--- config.mk ---
export PLATFORM = ihp-sg13g2
export DESIGN_NAME = sc_stream_generator_flat
export DESIGN_NICKNAME = d
export VERILOG_FILES = /design/src/rtl/sc_pkg.sv /design/src/rtl/sc_stream_generator_if.sv /design/src/rtl/sc_rng.sv /design/src/rtl/sc_stream_generator.sv /design/src/flat_wrapper.sv
export SDC_FILE = /design/constraint.sdc
export NUM_CORES = 1
export LEC_CHECK = 0
export ABC_AREA = 1
export BUFFER_PORTS_ARGS = -buffer_cell sg13g2_buf_2
export CAP_MARGIN = 20
export CORE_MARGIN = 20
export CORE_UTILIZATION = 55
export DETAILED_ROUTE_END_ITERATION = 8
export PLACE_DENSITY_LB_ADDON = 0.12
export SYNTH_ARGS = -nofsm -noshare
export SYNTH_HDL_FRONTEND = slang
export SYNTH_SLANG_ARGS = --single-unit
--- constraint.sdc ---
create_clock -name clk -period 2.4 [get_ports clk]
set_input_delay 0.24 -clock clk [delete_from_list [all_inputs] [get_ports clk]]
set_output_delay 0.24 -clock clk [all_outputs]
set_load 0.005 [all_outputs]
--- src/rtl/sc_pkg.sv ---
// Shared types and helpers for the binary-to-stochastic stream generator.
package sc_pkg;

    typedef enum logic [1:0] {
        IDLE = 2'd0,
        GEN  = 2'd1,
        HOLD = 2'd2
    } state_t;

    // Maximal-length Fibonacci feedback masks (bit n-1 set for tap n), WIDTH 3..8.
    localparam logic [7:0] LFSR_TAPS_3 = 8'h06; // x^3 + x^2 + 1
    localparam logic [7:0] LFSR_TAPS_4 = 8'h0C; // x^4 + x^3 + 1
    localparam logic [7:0] LFSR_TAPS_5 = 8'h14; // x^5 + x^3 + 1
    localparam logic [7:0] LFSR_TAPS_6 = 8'h30; // x^6 + x^5 + 1
    localparam logic [7:0] LFSR_TAPS_7 = 8'h60; // x^7 + x^6 + 1
    localparam logic [7:0] LFSR_TAPS_8 = 8'hB8; // x^8 + x^6 + x^5 + x^4 + 1

    function automatic logic [7:0] lfsr_taps(input int width);
        case (width)
            3:       return LFSR_TAPS_3;
            4:       return LFSR_TAPS_4;
            5:       return LFSR_TAPS_5;
            6:       return LFSR_TAPS_6;
            7:       return LFSR_TAPS_7;
            default: return LFSR_TAPS_8;
        endcase
    endfunction

    // Reverse the low 'width' bits of x; upper result bits are zero.
    function automatic logic [7:0] bitrev(input logic [7:0] x, input int width);
        logic [7:0] res;
        res = '0;
        for (int i = 0; i < 8; i++) begin
            if (i < width) begin
                res = (res << 1) | ((x >> i) & 8'h01);
            end
        end
        return res;
    endfunction

    // One Fibonacci step: shift left, XOR of tapped bits enters at bit 0.
    function automatic logic [7:0] lfsr_next(input logic [7:0] s, input int width);
        logic       fb;
        logic [7:0] mask;
        fb   = ^(s & lfsr_taps(width));
        mask = 8'hFF >> (8 - width);
        return ((s << 1) | {7'b0, fb}) & mask;
    endfunction

endpackage

--- src/rtl/sc_stream_generator_if.sv ---
// Input/output handshake bundle of the stochastic stream generator.
interface sc_stream_generator_if #(
    parameter int WIDTH = 4
);
    localparam int L = 1 << WIDTH;

    logic [WIDTH:0]   in_value;
    logic             in_valid;
    logic             in_ready;
    logic             sc_bit;
    logic             sc_bit_valid;
    logic [L-1:0]     sc_stream;
    logic [WIDTH:0]   ones_count;
    logic             out_valid;
    logic             out_ready;

    // Generator side.
    modport slave (
        input  in_value, in_valid, out_ready,
        output in_ready, sc_bit, sc_bit_valid, sc_stream, ones_count, out_valid
    );

    // Producer/consumer side.
    modport master (
        output in_value, in_valid, out_ready,
        input  in_ready, sc_bit, sc_bit_valid, sc_stream, ones_count, out_valid
    );

endinterface

--- src/rtl/sc_rng.sv ---
// Per-cycle comparison source: bit-reversed counter or Fibonacci LFSR.
module sc_rng
    import sc_pkg::*;
#(
    parameter int          WIDTH   = 4,
    parameter int          RNG_VDC = 1,
    parameter int unsigned SEED    = 1
) (
    input  logic             clk,
    input  logic             rst_n,
    input  logic [WIDTH-1:0] i_cnt,
    input  logic             i_advance,
    output logic [WIDTH-1:0] o_r
);

    logic [WIDTH-1:0] r_lfsr;
    logic [WIDTH-1:0] w_vdc;

    assign w_vdc = WIDTH'(bitrev(8'(i_cnt), WIDTH));

    // LFSR steps only while a stream is being generated; it is never reseeded between streams.
    always_ff @(posedge clk or negedge rst_n) begin
        // NOTE: sequential state uses non-blocking assignments so every flop samples pre-edge values.
        if (!rst_n) begin
            r_lfsr <= WIDTH'(SEED);
        end else if (i_advance) begin
            r_lfsr <= WIDTH'(lfsr_next(8'(r_lfsr), WIDTH));
        end
    end

    assign o_r = (RNG_VDC != 0) ? w_vdc : r_lfsr;

endmodule

--- src/rtl/sc_stream_generator.sv ---
// Binary-to-stochastic converter: latches a magnitude, emits L serial bits, then holds the stream.
module sc_stream_generator
    import sc_pkg::*;
#(
    parameter int          WIDTH   = 4,
    parameter int          RNG_VDC = 1,
    parameter int unsigned SEED    = 1
) (
    input  logic                  clk,
    input  logic                  rst_n,
    sc_stream_generator_if.slave  bus
);

    localparam int L = 1 << WIDTH;

    state_t           r_state;
    logic [WIDTH-1:0] r_cnt;
    logic [WIDTH:0]   r_val;
    logic [L-1:0]     r_stream;
    logic [WIDTH:0]   r_ones;

    logic [WIDTH-1:0] w_r;
    logic [WIDTH:0]   w_sat;
    logic             w_gen;
    logic             w_bit;

    sc_rng #(
        .WIDTH   (WIDTH),
        .RNG_VDC (RNG_VDC),
        .SEED    (SEED)
    ) u_rng (
        .clk       (clk),
        .rst_n     (rst_n),
        .i_cnt     (r_cnt),
        .i_advance (w_gen),
        .o_r       (w_r)
    );

    assign w_gen = (r_state == GEN);
    assign w_sat = (bus.in_value > (WIDTH+1)'(L)) ? (WIDTH+1)'(L) : bus.in_value;
    // Zero-extended compare lets val = L produce an all-ones stream.
    assign w_bit = w_gen && ({1'b0, w_r} < r_val);

    // Handshake FSM plus serial accumulation of the stream and its ones count.
    always_ff @(posedge clk or negedge rst_n) begin
        if (!rst_n) begin
            r_state  <= IDLE;
            r_cnt    <= '0;
            r_val    <= '0;
            r_stream <= '0;
            r_ones   <= '0;
        end else begin
            case (r_state)
                IDLE: begin
                    if (bus.in_valid) begin
                        r_val    <= w_sat;
                        r_cnt    <= '0;
                        r_stream <= '0;
                        r_ones   <= '0;
                        r_state  <= GEN;
                    end
                end
                GEN: begin
                    r_stream[r_cnt] <= w_bit;
                    r_ones          <= r_ones + (WIDTH+1)'(w_bit);
                    r_cnt           <= r_cnt + WIDTH'(1);
                    if (r_cnt == WIDTH'(L - 1)) begin
                        r_state <= HOLD;
                    end
                end
                HOLD: begin
                    if (bus.out_ready) begin
                        r_state <= IDLE;
                    end
                end
                default: r_state <= IDLE;
            endcase
        end
    end

    assign bus.in_ready     = (r_state == IDLE);
    assign bus.out_valid    = (r_state == HOLD);
    assign bus.sc_bit_valid = w_gen;
    assign bus.sc_bit       = w_bit;
    assign bus.sc_stream    = r_stream;
    assign bus.ones_count   = r_ones;

endmodule

--- src/flat_wrapper.sv ---
// flat-port wrapper written by rule: the top's interface ports become plain ports
module sc_stream_generator_flat import sc_pkg::*;
#(
    parameter int          WIDTH   = 4,
    parameter int          RNG_VDC = 1,
    parameter int unsigned SEED    = 1
)
  (clk, rst_n, bus_in_value, bus_in_valid, bus_out_ready, bus_in_ready, bus_sc_bit, bus_sc_bit_valid, bus_sc_stream, bus_ones_count, bus_out_valid);
  sc_stream_generator_if #(.WIDTH(WIDTH)) bus_i ();
  input  logic clk;
  input  logic rst_n;
  input wire logic [$bits(bus_i.in_value)-1:0] bus_in_value;
  input wire logic [$bits(bus_i.in_valid)-1:0] bus_in_valid;
  input wire logic [$bits(bus_i.out_ready)-1:0] bus_out_ready;
  output wire logic [$bits(bus_i.in_ready)-1:0] bus_in_ready;
  output wire logic [$bits(bus_i.sc_bit)-1:0] bus_sc_bit;
  output wire logic [$bits(bus_i.sc_bit_valid)-1:0] bus_sc_bit_valid;
  output wire logic [$bits(bus_i.sc_stream)-1:0] bus_sc_stream;
  output wire logic [$bits(bus_i.ones_count)-1:0] bus_ones_count;
  output wire logic [$bits(bus_i.out_valid)-1:0] bus_out_valid;
  assign bus_i.in_value = bus_in_value;
  assign bus_i.in_valid = bus_in_valid;
  assign bus_i.out_ready = bus_out_ready;
  assign bus_in_ready = bus_i.in_ready;
  assign bus_sc_bit = bus_i.sc_bit;
  assign bus_sc_bit_valid = bus_i.sc_bit_valid;
  assign bus_sc_stream = bus_i.sc_stream;
  assign bus_ones_count = bus_i.ones_count;
  assign bus_out_valid = bus_i.out_valid;
  sc_stream_generator #(.WIDTH(WIDTH), .RNG_VDC(RNG_VDC), .SEED(SEED)) u_core (.clk(clk), .rst_n(rst_n), .bus(bus_i));
endmodule
Word-level counts from Yosys, hierarchy flattened
Index checks and enable logic that the tools add are counted. W data, S select, Z words.

Reduce and logical (&&, ||, !) cells: 7. Mux-type cells: 14. $add $sub $neg: 2. Magnitude comparators: 4. Eq/ne operators: 6. Bitwise logic cells: 3.

Operators with widths (number): $pmux W16 S2 (1); $bwmux W16 (1); $mux W16 (1); $mux W5 (2); $pmux W5 S2 (1); $pmux W4 S2 (1); $mux W2 (3); $ne A2 B2 Y1 const B (3); $pmux W2 S3 (1); $add A5 B1 Y5 (1); $gt A5 B5 Y1 const B (1); $lt A4 B5 Y1 (1); $lt A4 B5 Y1 const B (1); $add A4 B1 Y4 const B (1); $demux W1 S4 (1); $eq A4 B4 Y1 const B (1); $ge A4 B1 Y1 const B (1); $mux W4 (1); $or A4 B1 Y4 (1); $reduce_and A2 Y1 (2); $or A3 B1 Y3 (1); $reduce_and A3 Y1 (1); $eq A2 B1 Y1 const B (1); $eq A2 B2 Y1 const B (1); 5 further kinds (6).

Logic and storage cells: 41. Input port bits: 9. Output and inout bits: 25. Register bits: 32.

Logic depth before layout (Yosys ltp)
Gate-level depths: netlist (run 1).

Depth after elaboration: 7. Gate-level depth with buffers: 10. Gate-level depth less buffers: 10.

Modules after synthesis
A second synthesis (run 1) with hierarchy kept.

Cells, all modules: 178. Area total of the unflattened synthesis: 2728.8 um^2.

Modules (own cells, without submodules): sc_stream_generator (cells an instance 174, seq. area each 1567.6 um^2, instances 1, area an instance 2699.8 um^2); sc_rng (cells an instance 4, seq. area each 0.0 um^2, instances 1, area an instance 29.0 um^2).

Worst setup path after synthesis (run 1)
OpenSTA, ideal clock, no wires.

Path kind: register to register. From: reg u_core.r_state[0]. To: reg u_core.r_stream[6], in the netlist u_core.bus.sc_stream[6]. Setup slack: 1.505 ns. Clock period less this slack: 0.895 ns. Setup time: 0.128 ns. Data required time: 2.272 ns. Arrival time: 0.767 ns. Buffers on the path: 1. Cell stages (with the launch flop): 8. Cells stage by stage: dfrbpq_1 -> inv_4 -> nor2_2 -> nor2_2 -> inv_4 -> buf_8 -> nand3_1 -> o21ai_1.

Word-level cells in the longest chain between the ends: 4. Elaborated cells on any way between the ends: 8. Those cells by class: 2 x eq/ne; 2 x mux; 4 x reduce/logical.

Ends and longest elaborated chain: start: declaration (RTL line sc_stream_generator.sv:16) `state_t r_state;`; start signal: assignment (RTL line sc_stream_generator.sv:47) `r_state <= IDLE;`; start signal: assignment (RTL line sc_stream_generator.sv:60) `r_state <= GEN;`; start signal: assignment (RTL line sc_stream_generator.sv:68) `r_state <= HOLD;`; $eq A2 B1 Y1 * (RTL line sc_stream_generator.sv:39) `assign w_gen = (r_state == GEN);`; via bus_sc_bit_valid (RTL line flat_wrapper.sv:17) `output wire logic [$bits(bus_i.sc_bit_valid)-1:0] bus_sc_bit_valid;`; $logic_and A1 B1 Y1 (RTL line sc_stream_generator.sv:42) `assign w_bit = w_gen && ({1'b0, w_r} < r_val);`; $bwmux W16 (RTL line sc_stream_generator.sv:64) `r_stream[r_cnt] <= w_bit;`; $pmux W16 S2 (RTL line sc_stream_generator.sv:53) `case (r_state)`; end signal: indexed assignment (RTL line sc_stream_generator.sv:64); end: declaration (RTL line sc_stream_generator.sv:19) `logic [L-1:0] r_stream;`.

Mark *: on every way through the listed nets, which the timed path passes. The rest lies on a longest branch. A chain may end at the register's enable or synchronous reset.

Worst setup path in the final report (run 1)
From: reg u_core.r_state[0]. To: reg u_core.r_stream[14], in the netlist u_core.bus.sc_stream[14].

Word-level cells in the longest chain between the ends: 4. Elaborated cells on any way between the ends: 8. Those cells by class: 2 x eq/ne; 2 x mux; 4 x reduce/logical.

Ends and longest elaborated chain (RTL line): $eq A2 B1 Y1 (sc_stream_generator.sv:39, sc_stream_generator.sv:53); $logic_and A1 B1 Y1 (sc_stream_generator.sv:42); $bwmux W16 (sc_stream_generator.sv:64); $pmux W16 S2 (sc_stream_generator.sv:53).

Parallel ways exist; a longest one is shown, timed or not.

==> flow_metrics.env, run 1 <==
export IMPL_status="complete, no violations"
export IMPL_cts_hold_buf=0
export IMPL_hold_class="input pin to flop"
export IMPL_clk_latency_ns=0.21
export IMPL_p_leak_nw=115
export IMPL_via_count=1270
export IMPL_post_drt_wl_per_cell_um=22.3
export IMPL_path_delay_family="simple AND/OR/NAND/NOR gates"
export IMPL_ctsHtreeMaxLevel=3
export IMPL_drt_iter0_markers=53
export IMPL_routed_wl_um=4860
export IMPL_die_h_um=111
export IMPL_fin_crit_ns=1.33
export IMPL_hold_path_endpoint="u_core.r_val[2]"
export IMPL_yosysUniqueCellTypes=21
export IMPL_synthCells=170
export IMPL_swShare_pct=28.4
export IMPL_diodes=0
export IMPL_syn_area_um2=2770
export IMPL_dr_pass1_iters=4
export IMPL_ys_ff_latch=32
export IMPL_critPathBufInv=4
export IMPL_cp_start_kind="flop"
export IMPL_antenna_found_initial=0
export IMPL_synth_warnings=1
export IMPL_cts_resized=0
export IMPL_grt_pass1_vias=1320
export IMPL_grt_usage_pct=5.88
export IMPL_tapCellCount=0
export IMPL_pin_count=34
export IMPL_viasPerCell=5.83
export IMPL_end_kind="flop"
export IMPL_fin_nets=229
export IMPL_synth_nets=179
export IMPL_syn_avg_cell_area_um2=16.3
export IMPL_design_area_um2=3210
export IMPL_syn_to_final_growth_pct=15.8
export IMPL_clockPowerShare_pct=13.0
export IMPL_maxSlewViolCount=0
export IMPL_hpwl_um=3950
export IMPL_drv_fanout=0
export IMPL_ant_nets=0
export IMPL_timing_rr_start="u_core.r_state[0]"
export IMPL_setup_viol=0
export IMPL_min_delay_start="bus_in_value[2]"
export IMPL_portBuffers=33
export IMPL_dieArea_um2=12300
export IMPL_critPathKind="flop to flop"
export IMPL_worstPathArrival_ns=1.40
export IMPL_ff2ff_path_depth=8
export IMPL_combPwrFrac_pct=29.9
export IMPL_finalSetupTns_ns=0
export IMPL_pre_cts_ws_ns=1.05
export IMPL_final_util_pct=66.9
export IMPL_cts_buffers=9
export IMPL_timing_final_crit_share_pct=55.4
export IMPL_rsz0062_at_grt="no"
export IMPL_gp_congestion=0.481
export IMPL_clock_skew_ns=0.00435
export IMPL_p_per_area_nw_per_um2=601
export IMPL_final_fill_count=248
export IMPL_holdPathStages=3
export IMPL_switchingPower_mw=0.548
export IMPL_clockBufferDepth=2
export IMPL_core_um2=4800
export IMPL_path_cells="inv_4, nor2_2, nor2_2, inv_4, buf_1, buf_1, nand3_1, o21ai_1"
export IMPL_report_final_hold_viol_count=0
export IMPL_whs_ns=0.199
export IMPL_root_buffer="buf_4"
export IMPL_cts_sinks=32
export IMPL_peakVddDrop_uv=5820
export IMPL_drive_gt1_share_pct=27.1
export IMPL_grt_max_degree=9
export IMPL_cts_tree="done"
export IMPL_slowest_delay_ns=0.23
export IMPL_final_cell_mix="nand2_1, buf_2, dfrbpq_1"
export IMPL_required_ns=2.47
export IMPL_worst_pin_slew_ns=0.227
export IMPL_r2r_slack_ns=1.07
export IMPL_rows=18
export IMPL_relSlewSlack_pct=90.9
export IMPL_fmax_ghz=0.752
export IMPL_p_int_mw=1.38
export IMPL_drv_cap=0
export IMPL_regToRegEndpoint="u_core.bus.sc_stream[14]"
export IMPL_seq_area_frac_synth_pct=56.6
export IMPL_die_w_um=111
export IMPL_path_clk_slew_ns=0.04
export IMPL_fin_ws_ns=1.07
export IMPL_critPathMaxFanout=8
export IMPL_start_util_pct=57.7
export IMPL_grt_pass1_wl_um=7960
export IMPL_overflow=0
export IMPL_cp_slowest_cell="dfrbpq_1"
export IMPL_pwr_share_seq_pct=57.1
export IMPL_postCtsSetupBuffers=0
export IMPL_drcViolationCount=0
export IMPL_placed_cell_area_um2=3080
## state kept, by name, indices dropped and copies added, names as in the netlist
signal and flops:
u_core.bus.sc_stream 16, u_core.bus.ones_count 5, u_core.r_val 5, u_core.r_cnt 4
u_core.r_state 2
## worst max-delay path by stage
stage,cells past startpoint,to,start,slack (ns)
3_5_place_dp,8,u_core.bus.sc_stream[14],bus_in_valid,1.05
6_report,8,u_core.bus.sc_stream[14],u_core.r_state[0],1.07
5_1_grt,8,u_core.bus.sc_stream[14],u_core.r_state[0],0.92
3_3_place_gp,8,u_core.bus.sc_stream[6],bus_in_valid,1.13
4_1_cts,8,u_core.bus.sc_stream[14],u_core.r_state[0],1.06
2_1_floorplan,7,u_core.bus.sc_stream[6],u_core.r_state[0],1.51
## power groups by stage
| stage | sequential, mW | clock [mW] | combinational (mW) |
|---|---|---|---|
| 6_report | 1.10 | 0.250 | 0.577 |
| 5_1_grt | 1.12 | 0.276 | 0.657 |
| 4_1_cts | 1.10 | 0.257 | 0.588 |
| 3_5_place_dp | 1.11 | 0 | 0.584 |
| 3_3_place_gp | 1.11 | 0 | 0.567 |
| 2_1_floorplan | 1.09 | 0 | 0.379 |
## through the flow
step                instances  power [mW]
floorplan                 170        1.47
global placement          209        1.67
detailed placement        209        1.69
CTS                       218        1.95
global route              218        2.05
finish                    218        1.93
## cells by family after synthesis
| kind of cell | synth area share [%] |
|---|---|
| AND/OR/NAND/NOR | 25.9 |
| AO/OA/AOI/OAI | 10.4 |
| buffers and inverters | 7.14 |
| flip-flops | 56.6 |
## metal layers
layer   routed length [um]  GRT usage [%]  share of wire [%]  up-vias
Metal1                   -              -                  -      677
Metal2                2610           14.9                 54      582
Metal3                2190           9.35                 45       11
Metal4                  62              0                1.3        0
Metal5                   0              0                  0        -
## synthesized netlist by cell type
library cell | count | area [um2]
nand2_2 | 1 | 10.9
inv_2 | 3 | 21.8
nand4_1 | 1 | 10.9
nor3_2 | 5 | 81.6
a21o_1 | 1 | 12.7
inv_4 | 4 | 43.5
nor2_2 | 4 | 43.5
o21ai_1 | 24 | 218
and3_1 | 1 | 12.7
buf_8 | 2 | 47.2
nor2_1 | 15 | 109
nor3_1 | 3 | 27.2
dfrbpq_1 | 32 | 1570
buf_2 | 1 | 9.07
inv_1 | 14 | 76.2
a21oi_1 | 4 | 36.3
nand2_1 | 33 | 240
nand3_1 | 17 | 154
nor2b_1 | 2 | 18.1
nand2b_1 | 1 | 9.07
a22oi_1 | 2 | 21.7
## layout make-up
| cell class | instances | area [um2] | area share, % |
|---|---|---|---|
| multi-input cells | 114 | 1010 | 31.3 |
| inverters | 21 | 142 | 4.41 |
| flip-flops and latches | 32 | 1570 | 48.8 |
| repair buffers | 42 | 365 | 11.4 |
| clock buffers | 9 | 131 | 4.07 |
## tightest hold or removal path: stages
cell     delay [ns]
buf_2          0.06
nand2_1        0.03
o21ai_1        0.04
No activity file was read; power rests on OpenSTA's default activity.
==> run 2, diff against run 1 <==
--- a/config.mk
+++ b/config.mk
@@ -9,7 +9,7 @@
 export BUFFER_PORTS_ARGS = -buffer_cell sg13g2_buf_2
 export CAP_MARGIN = 20
 export CORE_MARGIN = 20
-export CORE_UTILIZATION = 55
+export CORE_UTILIZATION = 54
 export DETAILED_ROUTE_END_ITERATION = 8
 export PLACE_DENSITY_LB_ADDON = 0.12
 export SYNTH_ARGS = -nofsm -noshare
==> constraint.sdc (replaced) <==
create_clock -name clk -period 1.25 [get_ports clk]
set_input_delay 0.125 -clock clk [delete_from_list [all_inputs] [get_ports clk]]
set_output_delay 0.125 -clock clk [all_outputs]
set_load 0.005 [all_outputs]
==> run 2 against run 1 <==
Fmax up 17%. Global-route usage up 0.087 points. Worst hold slack worse by 0.13 ns. Critical path depth down 2. Final area up 0.45%. Critical path type unchanged. Largest cell class unchanged. Highest routed layer unchanged.
==> flow_metrics.env, run 2 (same netlist as run 1, synthesis figures left out) <==
export IMPL_status="complete, no violations"
export IMPL_gp_congestion=0.502
export IMPL_critPathMaxFanout=8
export IMPL_ctsHtreeMaxLevel=3
export IMPL_cp_start_kind="flop"
export IMPL_dr_pass1_iters=4
export IMPL_root_buffer="buf_4"
export IMPL_hold_path_endpoint="u_core.r_val[2]"
export IMPL_final_cell_mix="nand2_1, buf_2, dfrbpq_1"
export IMPL_clock_skew_ns=0.00393
export IMPL_peakVddDrop_uv=5390
export IMPL_tapCellCount=0
export IMPL_metal2_length_um=2610
export IMPL_p_per_area_nw_per_um2=1150
export IMPL_via_count=1290
export IMPL_viasPerCell=5.86
export IMPL_grt_max_degree=9
export IMPL_setup_viol=0
export IMPL_grt_pass1_wl_um=8110
export IMPL_fin_nets=231
export IMPL_cts_buffers=9
export IMPL_core_um2=4830
export IMPL_report_final_hold_viol_count=0
export IMPL_regToRegEndpoint="u_core.bus.sc_stream[0]"
export IMPL_syn_to_final_growth_pct=16.4
export IMPL_drv_cap=0
export IMPL_r2r_slack_ns=0.12
export IMPL_grt_usage_pct=5.97
export IMPL_drcViolationCount=0
export IMPL_timing_rr_start="u_core.r_state[0]"
export IMPL_dieArea_um2=12500
export IMPL_required_ns=1.33
export IMPL_die_w_um=112
export IMPL_end_kind="flop"
export IMPL_cts_sinks=32
export IMPL_post_drt_wl_per_cell_um=22.8
export IMPL_drv_fanout=0
export IMPL_drt_iter0_markers=59
export IMPL_drive_gt1_share_pct=26.8
export IMPL_worstPathArrival_ns=1.21
export IMPL_p_leak_nw=118
export IMPL_whs_ns=0.0730
export IMPL_postCtsSetupBuffers=0
export IMPL_routed_wl_um=5010
export IMPL_start_util_pct=57.3
export IMPL_portBuffers=33
export IMPL_timing_final_crit_share_pct=90.7
export IMPL_diodes=0
export IMPL_clockBufferDepth=2
export IMPL_wl_metal3_um=2340
export IMPL_overflow=0
export IMPL_rows=18
export IMPL_design_area_um2=3220
export IMPL_wl_metal4_um=62
export IMPL_largest_reg_flops=16
export IMPL_clk_latency_ns=0.22
export IMPL_maxSlewViolCount=0
export IMPL_finalSetupTns_ns=0
export IMPL_pin_count=34
export IMPL_rsz0062_at_grt="no"
export IMPL_cts_resized=0
export IMPL_critPathKind="flop to flop"
export IMPL_cts_tree="done"
export IMPL_fmax_ghz=0.882
export IMPL_ant_nets=0
export IMPL_grt_pass1_vias=1345
export IMPL_placed_cell_area_um2=3090
export IMPL_path_clk_slew_ns=0.04
export IMPL_hpwl_um=3900
export IMPL_worst_pin_slew_ns=0.235
export IMPL_hold_class="input pin to flop"
export IMPL_holdPathStages=3
export IMPL_antenna_found_initial=0
export IMPL_cts_hold_buf=0
export IMPL_fin_crit_ns=1.13
export IMPL_ff2ff_path_depth=6
export IMPL_relSlewSlack_pct=90.6
export IMPL_die_h_um=112
export IMPL_min_delay_start="bus_in_value[2]"
==> run 2: area by class of cell <==
| cell class | instances | area [um2] |
|---|---|---|
| inverter | 21 | 142 |
| multi-input combinational | 114 | 1010 |
| fill | 242 | 1610 |
| clock buffer | 9 | 131 |
| sequential | 32 | 1570 |
| timing repair buffer | 44 | 379 |
==> run 2: critical path, stage by stage, from the launching register on <==
cell	delay, ns
dfrbpq_1	0.21
o21ai_1	0.21
nor2_2	0.15
inv_4	0.06
buf_1	0.17
nand3_1	0.12
o21ai_1	0.06
==> run 2: how the worst max path moves through the flow <==
stage / start / to
finish: u_core.r_state[0] / u_core.bus.sc_stream[0]
global route: u_core.r_state[0] / u_core.bus.sc_stream[10]
CTS: u_core.r_state[0] / u_core.bus.sc_stream[10]
detailed placement: u_core.r_state[0] / u_core.bus.sc_stream[8]
global placement: u_core.r_state[0] / u_core.bus.sc_stream[10]
floorplan: u_core.r_state[0] / u_core.bus.sc_stream[6]
==> run 2: power breakdown <==
| part | internal [mW] | switching, mW | total (mW) |
|---|---|---|---|
| logic | 0.453 | 0.664 | 1.12 |
| clock network | 0.262 | 0.226 | 0.489 |
| registers | 1.94 | 0.175 | 2.11 |
| total | 2.65 | 1.06 | 3.72 |
==> run 2: layer usage <==
metal / part of all wire, % / GRT usage (%)
Metal5: 0 / 0
Metal4: 1.2 / 0
Metal3: 47 / 9.48
Metal2: 52 / 15.1
==> run 2: stage by stage <==
step | power (mW) | util, % | worst slack, ns | instances
finish | 3.72 | 66.7 | 0.116 | 220
global route | 3.96 | 66.7 | 0.0108 | 220
CTS | 3.75 | 66.7 | 0.0963 | 220
detailed placement | 3.26 | 64.0 | 0.109 | 211
global placement | 3.21 | 64.0 | 0.152 | 211
floorplan | 2.83 | - | 0.355 | 170
==> run 3, diff against run 2 <==
--- a/config.mk
+++ b/config.mk
@@ -11,6 +11,7 @@
 export CORE_MARGIN = 20
 export CORE_UTILIZATION = 54
 export DETAILED_ROUTE_END_ITERATION = 8
+export GPL_TIMING_DRIVEN = 0
 export PLACE_DENSITY_LB_ADDON = 0.12
 export SYNTH_ARGS = -nofsm -noshare
 export SYNTH_HDL_FRONTEND = slang
==> run 3 against run 2 <==
Die area stayed put. Count of clock-buffer cells in the layout did not move. Setup slack got worse by 0.029 ns. Utilization up 1.1 points. Sequential power barely moved.
==> flow_metrics.env, run 3 (same netlist as run 1, synthesis figures left out) <==
export IMPL_routed_wl_um=5310
export IMPL_final_common_cell="buf_2"
export IMPL_slowest_delay_ns=0.22
export IMPL_tapCellCount=0
export IMPL_fmax_ghz=0.860
export IMPL_dr_pass1_iters=4
export IMPL_final_cell_mix="buf_2, nand2_1, dfrbpq_1"
export IMPL_p_leak_nw=115
export IMPL_required_ns=1.33
export IMPL_via_count=1294
export IMPL_antenna_found_initial=0
export IMPL_cts_tree="done"
export IMPL_dieArea_um2=12500
export IMPL_path_cells="o21ai_1, nor2_2, inv_4, buf_8, buf_1, nand3_1, o21ai_1"
export IMPL_critPathKind="flop to flop"
export IMPL_fin_crit_ns=1.16
export IMPL_timing_final_crit_share_pct=93.0
export IMPL_viasPerCell=5.83
export IMPL_holdPathStages=3
export IMPL_ff2ff_path_depth=7
export IMPL_final_cells=222
export IMPL_end_kind="flop"
export IMPL_worst_pin_slew_ns=0.235
export IMPL_cts_buffers=9
export IMPL_status="complete, no violations"
export IMPL_clk_latency_ns=0.22
export IMPL_setup_viol=0
export IMPL_syn_to_final_growth_pct=18.3
export IMPL_clock_skew_ns=0.00406
export IMPL_portBuffers=33
export IMPL_dp_cells=211
export IMPL_path_clk_slew_ns=0.04
export IMPL_worstPathArrival_ns=1.24
export IMPL_die_w_um=112
export IMPL_whs_ns=0.0723
export IMPL_maxSlewViolCount=0
export IMPL_rows=18
export IMPL_clockBufferDepth=2
export IMPL_hold_path_endpoint="u_core.r_val[0]"
export IMPL_critPathBufInv=3
export IMPL_report_final_hold_viol_count=0
export IMPL_drive_gt1_share_pct=29.3
export IMPL_drt_iter0_markers=80
export IMPL_overflow=0
export IMPL_relSlewSlack_pct=90.6
export IMPL_hold_class="input pin to flop"
export IMPL_drcViolationCount=0
export IMPL_start_util_pct=57.3
export IMPL_drv_fanout=0
export IMPL_core_um2=4830
export IMPL_timing_rr_start="u_core.r_state[0]"
export IMPL_hpwl_um=4090
export IMPL_grt_usage_pct=6.29
export IMPL_cp_num_cells=7
export IMPL_ctsHtreeMaxLevel=3
export IMPL_critPathMaxFanout=8
export IMPL_pre_cts_ws_ns=-0.0108
export IMPL_drv_cap=0
export IMPL_fin_ws_ns=0.0871
export IMPL_cp_slowest_cell="dfrbpq_1"
export IMPL_grt_pass1_vias=1326
export IMPL_fin_nets=233
export IMPL_cts_sinks=32
export IMPL_gp_congestion=0.501
export IMPL_regToRegEndpoint="u_core.bus.sc_stream[7]"
export IMPL_grt_max_degree=9
export IMPL_cts_hold_buf=0
export IMPL_crit_top_cell="o21ai_1"
export IMPL_largest_reg_flops=16
export IMPL_min_delay_start="bus_in_value[0]"
export IMPL_ant_nets=0
export IMPL_pin_count=34
export IMPL_diodes=0
export IMPL_p_per_area_nw_per_um2=1160
export IMPL_post_drt_wl_per_cell_um=23.9
export IMPL_peakVddDrop_uv=9950
export IMPL_finalSetupTns_ns=0
export IMPL_cp_start_kind="flop"
export IMPL_root_buffer="buf_4"
export IMPL_die_h_um=112
export IMPL_rsz0062_at_grt="yes"
export IMPL_r2r_slack_ns=0.09
export IMPL_path_delay_family="buffers and inverters"
export IMPL_grt_pass1_wl_um=8340
## run 3: cell types whose count changed in the layout (fill, tap and decap cells not counted), sizes merged
cell  previous run  this run
buf             53        55
## run 3: worst max path at each step
stage / start / end / slack, ns
2_1_floorplan: u_core.r_state[0] / u_core.bus.sc_stream[6] / 0.36
3_3_place_gp: u_core.r_state[0] / u_core.bus.sc_stream[10] / 0.23
3_5_place_dp: u_core.r_state[0] / u_core.bus.sc_stream[12] / -0.01
4_1_cts: u_core.r_state[0] / u_core.bus.sc_stream[12] / 0.05
5_1_grt: u_core.r_state[0] / u_core.bus.sc_stream[7] / -0.003
6_report: u_core.r_state[0] / u_core.bus.sc_stream[7] / 0.09
## run 3: area by class of cell
class	instances	area, um2
sequential	32	1570
clock buffer	9	131
timing repair buffer	43	377
inverter	21	142
fill	245	1550
buffer	3	56.2
multi-input combinational	114	1010
## run 3: routing by layer
layer | global-route usage [%] | share of wire [%] | routed length [um]
Metal3 | 9.13 | 43 | 2280
Metal5 | 0 | 0 | 0
Metal4 | 0 | 2.6 | 136
Metal2 | 17.1 | 55 | 2900
## run 3: through the flow
step                      utilization, %  power, mW  instance area, um2
after floorplan                        -       2.83                2770
after global placement              63.5       3.24                3070
after detailed placement            64.7       3.32                3130
after CTS                           67.7       3.82                3270
after global routing                67.8       4.04                3280
final                               67.8       3.80                3280
## run 3: report_power, final
part | switching [mW] | total, mW | internal (mW)
logic | 0.693 | 1.20 | 0.506
registers | 0.177 | 2.11 | 1.94
clock network | 0.227 | 0.490 | 0.262
total | 1.10 | 3.80 | 2.71
## run 3: worst reg2reg max path: stages, from the launching register on
cell and delay (ns):
dfrbpq_1 0.22, o21ai_1 0.19, nor2_2 0.14, inv_4 0.07, buf_8 0.08, buf_1 0.15, nand3_1 0.12, o21ai_1 0.06
## run 3: timing repair
action	4_1_cts	5_1_grt
endpoints found under the setup margin	4	8
pin swaps	2	1
gates resized for setup	0	3
setup buffers	2	0
